===== config.mk =====
export PLATFORM = ihp-sg13g2
export DESIGN_NAME = ma_window_feeder
export DESIGN_NICKNAME = d
export VERILOG_FILES = /design/src/rtl/ma_window_feeder.sv
export SDC_FILE = /design/constraint.sdc
export NUM_CORES = 1
export LEC_CHECK = 0
export BUFFER_PORTS_ARGS = -buffer_cell sg13g2_buf_2
export CORE_MARGIN = 20
export CORE_UTILIZATION = 40
export DETAILED_ROUTE_END_ITERATION = 7
export HOLD_SLACK_MARGIN = 0.1
export PLACE_DENSITY_LB_ADDON = 0.25
export RECOVER_POWER = 25
export SYNTH_ARGS = -nofsm -noshare
export SYNTH_HDL_FRONTEND = slang
export SYNTH_SLANG_ARGS = --single-unit

===== constraint.sdc =====
create_clock -name clk_i -period 2.4 [get_ports clk_i]
set_input_delay 0.36 -clock clk_i [delete_from_list [all_inputs] [get_ports clk_i]]
set_output_delay 0.36 -clock clk_i [all_outputs]
set_load 0.05 [all_outputs]

===== src/rtl/ma_window_feeder.sv =====
// Window feeder for the 4-tap moving average: shifts accepted samples into a window and emits
// one registered beat (window before insertion + new sample). Optional macro: MA_WARMUP_GATE_EN.
module ma_window_feeder #(
   parameter int unsigned DEPTH = 4,
   parameter int unsigned WIDTH = 8,
   localparam int unsigned FillW = $clog2(DEPTH + 1)
) (
   input  logic                     clk_i,
   input  logic                     rst_i,
   input  logic                     clear_i,
   input  logic                     in_valid_i,
   output logic                     in_ready_o,
   input  logic [WIDTH-1:0]         in_data_i,
   output logic                     out_valid_o,
   input  logic                     out_ready_i,
   output logic [DEPTH*WIDTH-1:0]   out_window_o,
   output logic [WIDTH-1:0]         out_sample_o,
   output logic [FillW-1:0]         out_fill_o
);

   localparam logic [FillW-1:0] FillMax = FillW'(DEPTH);

   typedef enum logic [0:0] {StEmpty, StHold} state_e;

   state_e                 state_q, state_d;
   logic [WIDTH-1:0]       win_q [DEPTH];
   logic [WIDTH-1:0]       win_d [DEPTH];
   logic [FillW-1:0]       fill_q, fill_d;
   logic [DEPTH*WIDTH-1:0] out_window_q, out_window_d;
   logic [WIDTH-1:0]       out_sample_q, out_sample_d;
   logic [FillW-1:0]       out_fill_q, out_fill_d;

   logic                   accept;
   logic                   beat;
   logic [FillW-1:0]       fill_inc;
   logic [DEPTH*WIDTH-1:0] win_flat;

   assign out_valid_o  = (state_q == StHold);
   assign out_window_o = out_window_q;
   assign out_sample_o = out_sample_q;
   assign out_fill_o   = out_fill_q;

   assign in_ready_o = !rst_i && !clear_i && (!out_valid_o || out_ready_i);
   assign accept     = in_valid_i && in_ready_o;
   assign fill_inc   = (fill_q == FillMax) ? fill_q : fill_q + FillW'(1);

`ifdef MA_WARMUP_GATE_EN
   // Warm-up samples only shift the window; the first beat carries a full window.
   assign beat = accept && (fill_inc == FillMax);
`else
   assign beat = accept;
`endif

   // Element 0 (newest) lands in the MSBs.
   always_comb begin
      win_flat = '0;
      for (int i = 0; i < int'(DEPTH); i++) begin
         win_flat[(int'(DEPTH) - 1 - i) * int'(WIDTH) +: WIDTH] = win_q[i];
      end
   end

   always_comb begin
      state_d      = state_q;
      win_d        = win_q;
      fill_d       = fill_q;
      out_window_d = out_window_q;
      out_sample_d = out_sample_q;
      out_fill_d   = out_fill_q;

      if (clear_i) begin
         state_d      = StEmpty;
         fill_d       = '0;
         out_window_d = '0;
         out_sample_d = '0;
         out_fill_d   = '0;
         for (int i = 0; i < int'(DEPTH); i++) begin
            win_d[i] = '0;
         end
      end else begin
         if (accept) begin
            win_d[0] = in_data_i;
            for (int i = 1; i < int'(DEPTH); i++) begin
               win_d[i] = win_q[i-1];
            end
            fill_d = fill_inc;
         end
         unique case (state_q)
            StEmpty: begin
               if (beat) begin
                  state_d = StHold;
               end
            end
            StHold: begin
               if (!beat && out_ready_i) begin
                  state_d = StEmpty;
               end
            end
            default: state_d = StEmpty;
         endcase
         if (beat) begin
            out_window_d = win_flat;
            out_sample_d = in_data_i;
            out_fill_d   = fill_inc;
         end
      end
   end

   always_ff @(posedge clk_i) begin
      if (rst_i) begin
         state_q      <= StEmpty;
         fill_q       <= '0;
         out_window_q <= '0;
         out_sample_q <= '0;
         out_fill_q   <= '0;
         for (int i = 0; i < int'(DEPTH); i++) begin
            win_q[i] <= '0;
         end
      end else begin
         state_q      <= state_d;
         fill_q       <= fill_d;
         out_window_q <= out_window_d;
         out_sample_q <= out_sample_d;
         out_fill_q   <= out_fill_d;
         for (int i = 0; i < int'(DEPTH); i++) begin
            win_q[i] <= win_d[i];
         end
      end
   end

endmodule


# == After elaboration in Yosys (flattened, before gate mapping) ==
# Cells that the tools add are included.
# op_classes
n_addsub,1
n_eq_ne,1
mux,4
bitwise,2
reduce_logical,11
# ops
operator,count
$logic_and A1 B1 Y1,4
$logic_not A1 Y1,4
$add A3 B1 Y3 const B,1
$eq A3 B3 Y1 const B,1
$mux W3,1
$mux W1,2
$not A1 Y1,2
$pmux W1 S2,1
$reduce_and A2 Y1,1
$reduce_or A2 Y1,1
$logic_or A1 B1 Y1,1
# word_totals
regBits,68
inputBits,13
out_inout_bits,45
elab_cells,26

# == Longest topological paths before layout ==
# Gate-level depths: netlist of run 1.
# depth
depth_word,8
mapped_depth,5
depth_no_buf,3

# == Worst setup path after synthesis of run 1 ==
# No wires, ideal clock.
# synth_path
path_kind,in2out
start,in rst_i
end,out in_ready_o
t_arrival_ns,0.827
required_time_ns,2.040
slack_ns,1.213
stages,2
n_path_buf,0
path_cell_list,or2_1 nor2_1
# synth_via
elab_chain_len,3
# synth_rtl
element,line,source
"start, declared",9,"input logic rst_i,"
$logic_not A1 Y1,43,assign in_ready_o = !rst_i && !clear_i && (!out_valid_o || out_ready_i);
$logic_and A1 B1 Y1 (2 in a row),43,
"end, declared",12,"output logic in_ready_o,"
# Every way passes these cells.

# == Final worst setup path of run 1 ==
# layout_path
start,in rst_i
end,"reg win_q, in the netlist win_flat[19]"
# layout_via
elab_chain_len,4
word_cells_on_any_way,5
cone_classes,reduce/logical (5)
# layout_rtl
element,line,source
$logic_not A1 Y1,43,
$logic_and A1 B1 Y1 (2 in a row),43,
$logic_and A1 B1 Y1,44,assign accept = in_valid_i && in_ready_o;
"end signal, assigned by index",125,win_q[i] <= win_d[i];
"end, declared",26,logic [WIDTH-1:0] win_q [DEPTH];
# Parallel ways exist; a longest one is shown, timed or not.
# A chain may end at the register's enable or synchronous reset.

==> summary.txt, run 1 <==
Timing
  – Max-fanout violation count: 0
  – Slew @ Worst Pin: between 300 and 400 ps
  – Period utilisation layout: 52.9%
  – Setup ws final: 1130 ps
  – Max-slew headroom: 85.9%
  – Skew final: 1.08 ps
  – Post-layout min period: 1270 ps
  – Total Neg Setup Slack: 0 ps
  – FMAX: 787 MHz
  – Slew Limit Fails: 0
  – RSZ-0062 raised after global routing: false
  – Final Hold Viols: 0
  – Setup violators final: 0

Place
  – GPL Wtd Cong: 0.511
  – Placed wire-length estimate: slightly below 5000 µm
  – I/O Buffers: 57
  – Dpl ws: 852 ps

Min path
  – Hold Path End: win_flat[28]
  – Hold path depth: 2
  – Hold path start: in_data_i[4]
  – Min-delay worst type: primary input to register

Floorplan
  – Initial Utilization: between 40% and 50%
  – DIE AREA: roughly 18000 µm²
  – Die width: 134 µm
  – Io pins: 58
  – CORE AREA: 8490 µm²
  – Tapcell Cnt: 0
  – Rows: 24
  – Die Ht: 134 µm

Global routing
  – Initial antenna violation count: 0
  – Largest net degree at the start of global routing: 9
  – Vias in the first global route: between 1k and 1.5k
  – Global Route Usage Sum: 5.01%
  – Global-route wire length before repair: 9460 µm
  – Global route overflow: 0

Clock network
  – Clk buf depth: 2
  – H-tree Lvls: 3
  – CTS clk-pin slew, worst paths: 40 ps
  – TritonCTS Sinks: 44
  – Num CTS Buffers: 9
  – PostCTS Resize Cnt: 0
  – CTS Hold Bufs: 0
  – Post-CTS Setup Bufs: 0
  – Clock Root Buffer: buf_4
  – CTS tree: built
  – Clock Latency Late Sink: 220 ps

Drt
  – DR vias/cell: 4.70
  – Final Routed Wirelength: 6120 µm
  – Iter 0 DRT Violations: ~60
  – DRT Pass-1 Iters: 4
  – DRC: 0
  – Via count: 1270
  – DRT antenna net count: 0
  – WL/cell: 22.7 µm

Outcome
  – Run status: completed

Worst setup path
  – Reg2Reg Launch Point: out_valid_o
  – R2R Setup Slk: between 1000 and 1500 ps
  – CP required: 2510 ps
  – CP Class: primary input to register
  – CP peak stage delay: 330 ps
  – R2R Path End: win_flat[19]
  – Worst path most repeated cell: buf_1
  – CP arrival: 1380 ps
  – CP max FO: 8
  – Critical path startpoint category: primary input
  – Top delay family on crit path: buffers and inverters
  – Worst R2R Path Depth: 5
  – Crit path buf inv count: 3
  – Endpoint class of the critical path: register
  – Critical Path, Cell by Cell: buf_1, nor2_2, nand3_1, buf_1, buf_2, mux2_1
  – Max stage delay cell, worst path: nand3_1
  – Worst Setup SP: rst_i

Synth
  – Post-synthesis cell count: about 160
  – Synth top area cells: dfrbpq_1, mux2_1, and2_1
  – Post-synth top area share: between 60% and 70%
  – Avg Cell Area, Syn: 22.7 µm²
  – Mapped Area: approximately 3500 µm²
  – Seq/Total Area, Yosys: 61.2%
  – Post-synthesis cell type count: 19
  – Yosys reg bits: 44
  – Warnings, synthesis: 1
  – Synth area leader: dfrbpq_1

Pwr
  – LEAKAGE: 269 nW
  – Peak VDD IR: ~0.0039 V
  – PwrDens: 307 nW/µm²

Cells and area
  – Share of cells above drive strength 1: 18.5%
  – Fill cells: approximately 500
  – Antenna cells: 0
  – Commonest non-fill, non-tap cells in the layout: dfrbpq_1, tiehi, and2_1, mux2_1, buf_2
  – Nets: 281
  – Final core occ: 52.7%
  – Area delta synth->final: 27.2%

Flow run
  – Max-cap violations: 0
## logic make-up after synthesis
logic type / share of synthesized area, %
buffers and inverters: 2.37
muxes: 21.1
DFF: 61.2
AOI/OAI and AO/OA: 1.29
other: 0.206
and+or+nand+nor: 13.8
## cell usage after synthesis
cell type  instances
nor2_2             1
or2_1              1
a21oi_1            3
and2_1            41
inv_1              2
nor3_1             1
nor2b_1            2
buf_1              5
o21ai_1            2
nand3_1            1
or4_1              1
nand4_1            1
dfrbpq_1          44
nand2b_1           1
tiehi              1
mux2_1            41
buf_2              4
nor2_1             2
nand2_1            1
## layer usage
| metal | GRT usage, % | vias to the layer above | wire length (µm) |
|---|---|---|---|
| Metal3 | 7.99 | 6 | 2750 |
| Metal5 | 0 | - | 0 |
| Metal1 | - | 739 | - |
| Metal2 | 12.6 | 525 | 3350 |
| Metal4 | 0 | 0 | 13 |
## worst max-delay path by stage
stage	cells after the start	endpoint
2_1_floorplan	2	in_ready_o
3_3_place_gp	6	out_window_o[23]
3_5_place_dp	6	out_window_o[15]
4_1_cts	6	out_window_o[15]
5_1_grt	6	win_flat[25]
6_report	6	win_flat[19]
## registers in the layout (all words and copies together) (netlist names)
| register | flops |
|---|---|
| out_fill_o | 3 |
| out_valid_o | 1 |
| out_window_o | 10 |
| win_flat | 30 |
## power by group
part | switching, W | internal (W)
Clock | 0.000158 | 0.000143
Combinational | 0.0000435 | 0.0000270
Sequential | 0.00000388 | 0.000999
Total | 0.000205 | 0.00117
## through the flow
stage | cell area [µm²] | power [W] | hold WS (ps) | instances
after floorplan | 3830 | 0.00107 | 448 | 198
after global placement | 4360 | 0.00109 | 316 | 257
after detailed placement | 4360 | 0.00109 | 321 | 257
after CTS | 4510 | 0.00139 | 310 | 270
after global routing | 4480 | 0.00142 | 297 | 270
final | 4480 | 0.00137 | 323 | 270
## worst reg2reg max path, stage delays in order (launching register included)
cell	delay (ps)
dfrbpq_1	190
nand2b_1	70
nand3_1	320
buf_1	200
buf_2	170
mux2_1	160
## final cells by class
cell class,instances,area (µm²),area share (%)
clock buffers,9,131,2.92
clock inverters,4,21.8,0.486
inverters,2,10.9,0.243
multi-input cells,99,1270,28.4
flip-flops and latches,44,2160,48.1
tie cells,44,319,7.13
repair buffers,68,566,12.6
(Power assumes the default switching activity.)
==> run 2, diff against run 1 <==
Clock period 2.4 ns to 1.2 ns, I/O delays scaled along.
==> run 2 against run 1 <==
Combinational power up 110%. Critical path depth down 3. Setup slack worse by 930 ps. Flip-flop and latch count did not move. First-iteration DRC count is 48% lower. Power up 100%. Non-clock buffer count increased by 4. Register-to-register slack got worse by 940 ps. Clock power grew 100%. Final cell count is 1.5% higher. Via count shrank 0.55%. Largest power group unchanged. Sequential power increased by 100%.
==> summary.txt, run 2 (synthesis gave the netlist of run 1 again) <==
Timing
  – RSZ-0062 raised after global routing: false
  – FMAX: 998 MHz
  – Total Neg Setup Slack: 0 ps (unchanged)
  – Slew Limit Fails: 0 (unchanged)
  – Skew final: 5.28 ps (+4.19 ps)
  – Max-fanout violation count: 0 (unchanged)
  – Slew @ Worst Pin: 226 ps (-127 ps)
  – Max-slew headroom: 91.0% (+5.1 points)
  – Post-layout min period: roughly 1000 ps
  – Final Hold Viols: 0 (unchanged)
  – Setup violators final: 0 (unchanged)
  – Worst hold slack: 143 ps (-180 ps)
  – Period utilisation layout: 83.5%

Clock network
  – CTS tree: built
  – CTS Hold Bufs: 0 (unchanged)
  – Post-CTS Setup Bufs: 0 (unchanged)
  – Num CTS Buffers: 9 (unchanged)
  – Clk buf depth: 2 (unchanged)
  – Clock Latency Late Sink: 230 ps (about the same)
  – PostCTS Resize Cnt: 0 (unchanged)
  – Clock Root Buffer: buf_4
  – TritonCTS Sinks: 44 (unchanged)
  – CTS clk-pin slew, worst paths: 50 ps (about the same)
  – H-tree Lvls: 3 (unchanged)

Drt
  – DR vias/cell: 4.61 (-2.0%)
  – DRT Pass-1 Iters: 3 (-1)
  – WL/cell: 21.6 µm (-4.5%)
  – DRC: 0 (unchanged)
  – DRT antenna net count: 0 (unchanged)
  – Iter 0 DRT Violations: 32 (-48%)
  – Via count: 1263 (-0.55%)
  – Final Routed Wirelength: 5930 µm (-3.1%)

Cells and area
  – Flip-flop count of the largest register after layout: 30 (unchanged)
  – Commonest non-fill, non-tap cells in the layout: buf_2, dfrbpq_1, tiehi
  – Share of cells above drive strength 1: 21.2% (+2.6 points)
  – Area delta synth->final: 28.9%
  – Nets: 285 (+1.4%)
  – Antenna cells: 0 (unchanged)
  – Final core occ: 53.4% (+0.68 points)
  – Fin area: 4540 µm² (+1.3%)
  – Most common cell after layout, fill and taps aside: buf_2

Floorplan
  – Io pins: 58 (unchanged)
  – DIE AREA: 17900 µm² (unchanged)
  – Die width: 134 µm (unchanged)
  – Die Ht: 134 µm (unchanged)
  – Rows: 24 (unchanged)
  – CORE AREA: 8490 µm² (unchanged)
  – Tapcell Cnt: 0 (unchanged)
  – Initial Utilization: 41.5% (unchanged)

Place
  – I/O Buffers: 57 (unchanged)
  – Placed wire-length estimate: 4800 µm (-0.11%)
  – GPL Wtd Cong: 0.511 (about the same)
  – Total placed instance area: 4410 µm² (+1.2%)

Pwr
  – Peak VDD IR: 0.00223 V (-43%)
  – Total power: 0.00276 W (+100%)
  – PwrDens: 608 nW/µm² (+98%)
  – LEAKAGE: 262 nW (-2.5%)

Worst setup path
  – CP required: 1020 ps (-1490 ps)
  – Max stage delay cell, worst path: nor2b_1
  – Reg2Reg Launch Point: out_valid_o
  – CP Class: register to output pin
  – R2R Setup Slk: 240 ps (-940 ps)
  – CP arrival: 820 ps (-560 ps)
  – Critical Path, Cell by Cell: nor2b_1, nor2_1, buf_2
  – R2R Path End: win_flat[5]
  – Endpoint class of the critical path: output pin
  – CP max FO: 5 (-3)
  – Critical path startpoint category: register
  – CP peak stage delay: 200 ps (-130 ps)
  – Worst R2R Path Depth: 5 (unchanged)

Min path
  – Hold path start: in_data_i[2]
  – Hold Path End: win_flat[26]
  – Min-delay worst type: primary input to register
  – Hold path depth: 2 (unchanged)

Global routing
  – Largest net degree at the start of global routing: 9 (unchanged)
  – Vias in the first global route: 1463 (+3.9%)
  – Global-route wire length before repair: 9310 µm (-1.6%)
  – Global Route Usage Sum: 4.85% (-0.16 points)
  – Initial antenna violation count: 0 (unchanged)
  – Global route overflow: 0 (unchanged)

Flow run
  – Max-cap violations: 0 (unchanged)

Outcome
  – Run status: completed
## run 2: cell count changes in the layout (fill, tap and decap cells not counted), sizes merged
cell  delta
buf      +4
## run 2: worst max-delay path by stage
stage | start | to | slack [ps] | cells after the start
3_5_place_dp | rst_i | win_flat[3] | 140 | 7
4_1_cts | out_valid_o | in_ready_o | 180 | 3
5_1_grt | out_valid_o | in_ready_o | 120 | 3
2_1_floorplan | out_valid_o | out_window_o[0] | 170 | 5
3_3_place_gp | out_ready_i | win_flat[5] | 160 | 6
6_report | out_valid_o | in_ready_o | 200 | 3
## run 2: area by class of cell
class,instances,area (µm²)
repair buffers,72,624
clock buffers,9,131
clock inverters,4,21.8
multi-input cells,99,1270
tie cells,44,319
flip-flops and latches,44,2160
fillers,506,3960
inverters,2,10.9
## run 2: per-stage QoR
| stage | setup slack, ps | cells |
|---|---|---|
| after global placement | 158 | 261 |
| final | 198 | 274 |
| after CTS | 176 | 274 |
| after global routing | 118 | 274 |
| after detailed placement | 140 | 261 |
| after floorplan | 168 | 198 |
## run 2: where the power goes
| part | total, W | switching (W) | internal [W] |
|---|---|---|---|
| Sequential | 0.00201 | 0.00000742 | 0.00200 |
| Clock | 0.000606 | 0.000321 | 0.000285 |
| Combinational | 0.000146 | 0.0000870 | 0.0000587 |
| Total | 0.00276 | 0.000415 | 0.00234 |
## run 2: routing by layer
metal	wire, µm	track usage [%]
Metal4	11	0
Metal3	2740	7.97
Metal5	0	0
Metal2	3180	11.9
## run 2: worst max-delay path: cells and delay by family (launching register included)
family	cells	cell delay [ps]
simple gates	2	260
flops	1	190
buf+inv	1	140
==> run 3, diff against run 2 <==
Clock period 1.2 ns to 0.9 ns, I/O delays scaled along.
==> run 3 against run 2 <==
Die area unchanged. Clock skew is 1.8 ps lower. Sequential share of layout area shrank 2.9 points. Sequential power rose by 33%. Largest cell class unchanged.
==> summary.txt, run 3 (synthesis gave the netlist of run 1 again) <==
Drt
  – WL/cell: 21.8 µm (+0.53%)
  – Via count: 1337 (+5.9%)
  – DRT antenna net count: 0 (unchanged)
  – DRC: 0 (unchanged)
  – DRT Pass-1 Iters: 4 (+1)
  – DR vias/cell: 4.71 (+2.1%)
  – Iter 0 DRT Violations: 47 (+47%)
  – Final Routed Wirelength: 6180 µm (+4.2%)

Worst setup path
  – R2R Setup Slk: 90 ps (-150 ps)
  – CP required: 760 ps (-260 ps)
  – Endpoint class of the critical path: output pin
  – CP arrival: 710 ps (-110 ps)
  – CP Class: register to output pin
  – CP max FO: 4 (-1)
  – Reg2Reg Launch Point: out_valid_o
  – Worst R2R Path Depth: 5 (unchanged)
  – Worst Setup SP: out_valid_o
  – R2R Path End: out_window_o[3]
  – Worst setup endpoint: in_ready_o
  – Critical path startpoint category: register

Timing
  – Slew Limit Fails: 0 (unchanged)
  – Max-slew headroom: 90.6% (-0.36 points)
  – Post-layout min period: about 850 ps
  – Period utilisation layout: between 90% and 100%
  – Setup violators final: 0 (unchanged)
  – FMAX: 1180 MHz
  – Final Hold Viols: 0 (unchanged)
  – Slew @ Worst Pin: 235 ps (+9.08 ps)
  – Max-fanout violation count: 0 (unchanged)
  – Skew final: 3.51 ps (-1.77 ps)

Cells and area
  – Share of cells above drive strength 1: 21.8% (+0.66 points)
  – Flip-flop count of the largest register after layout: 30 (unchanged)
  – Antenna cells: 0 (unchanged)
  – Final core occ: 57.0% (+3.5 points)
  – Nets: 295 (+3.5%)
  – Most common cell after layout, fill and taps aside: tiehi
  – Fill cells: 472 (-6.7%)
  – Fin area: 4840 µm² (+6.6%)
  – Area delta synth->final: 37.4%
  – Commonest non-fill, non-tap cells in the layout: tiehi, dfrbpq_1, and2_1, mux2_1, buf_2

Place
  – GPL Wtd Cong: 0.509 (-0.25%)
  – I/O Buffers: 57 (unchanged)
  – Placed wire-length estimate: 4830 µm (+0.62%)
  – Total placed instance area: 4550 µm² (+3.2%)

Floorplan
  – Rows: 24 (unchanged)
  – Die width: 134 µm (unchanged)
  – Die Ht: 134 µm (unchanged)
  – CORE AREA: 8490 µm² (unchanged)
  – Initial Utilization: 41.5% (unchanged)
  – DIE AREA: 17900 µm² (unchanged)
  – Tapcell Cnt: 0 (unchanged)
  – Io pins: 58 (unchanged)

Clock network
  – Clk buf depth: 2 (unchanged)
  – H-tree Lvls: 3 (unchanged)
  – CTS tree: built
  – TritonCTS Sinks: 44 (unchanged)
  – CTS clk-pin slew, worst paths: 40 ps (about the same)
  – Clock Root Buffer: buf_4
  – Num CTS Buffers: 9 (unchanged)
  – Clock Latency Late Sink: 230 ps (about the same)

Pwr
  – LEAKAGE: 256 nW (-2.6%)
  – PwrDens: 772 nW/µm² (+27%)
  – Peak VDD IR: 0.00698 V (+210%)

Flow run
  – Max-cap violations: 0 (unchanged)

Global routing
  – Initial antenna violation count: 0 (unchanged)
  – Global Route Usage Sum: 5.03% (+0.18 points)
  – Global-route wire length before repair: 9530 µm (+2.4%)
  – Global route overflow: 0 (unchanged)
  – Largest net degree at the start of global routing: 9 (unchanged)
  – Vias in the first global route: 1467 (+0.27%)

Outcome
  – Run status: completed

Min path
  – Min-delay worst type: primary input to register
## run 3: area by class of cell
class | count | area, µm² | area share, %
Clock buffer | 9 | 131 | 2.70
Clock inverter | 4 | 21.8 | 0.450
Inverter | 2 | 10.9 | 0.225
Multi-Input combinational cell | 99 | 1280 | 26.5
Sequential cell | 44 | 2160 | 44.6
Tie cell | 44 | 319 | 6.60
Timing Repair Buffer | 82 | 916 | 18.9
## run 3: how the worst min path moves through the flow
| stage | cells after the start | startpoint | end | slack, ps |
|---|---|---|---|---|
| floorplan | 2 | in_valid_i | out_fill_o[1] | 260 |
| global placement | 1 | win_flat[2] | out_window_o[2] | 320 |
| detailed placement | 1 | win_flat[2] | out_window_o[2] | 320 |
| CTS | 3 | in_valid_i | out_fill_o[1] | 110 |
| global route | 3 | in_valid_i | out_fill_o[1] | 120 |
| finish | 3 | in_valid_i | out_fill_o[1] | 120 |
## run 3: metrics by stage
stage,worst slack [ps],total power (W),instances,hold slack (ps),setup TNS [ps]
detailed placement,15.4,0.00294,261,318,0
finish,54.7,0.00374,284,122,0
global placement,23.8,0.00294,261,316,0
CTS,19.7,0.00377,282,110,0
floorplan,9.81,0.00285,198,256,0
global route,-0.283,0.00386,284,121,-0.283
## run 3: power by group
part / internal, W / total [W] / switching, W
combinational: 0.000127 / 0.000253 / 0.000126
clock: 0.000380 / 0.000807 / 0.000427
sequential: 0.00267 / 0.00268 / 0.0000103
total: 0.00317 / 0.00374 / 0.000563
## run 3: per-layer routing
metal	global-route usage [%]	wire (µm)	vias to the layer above
Metal1	-	-	769
Metal2	12.6	3320	560
Metal3	8.13	2840	8
Metal4	0	22	0
Metal5	0	0	-
## run 3: repair_timing
| item | 4_1_cts | 5_1_grt |
|---|---|---|
| setup endpoints to repair | 1 | 1 |
| endpoints found under the hold margin | 8 | 0 |
| hold buffers | 8 | 0 |
| gates resized for setup | 2 | 2 |
| setup buffers | 0 | 2 |
## run 3: critical path, stage by stage (launching register included)
cell,delay [ps]
dfrbpq_2,190
nor2b_2,130
nor2_2,60
buf_8,100
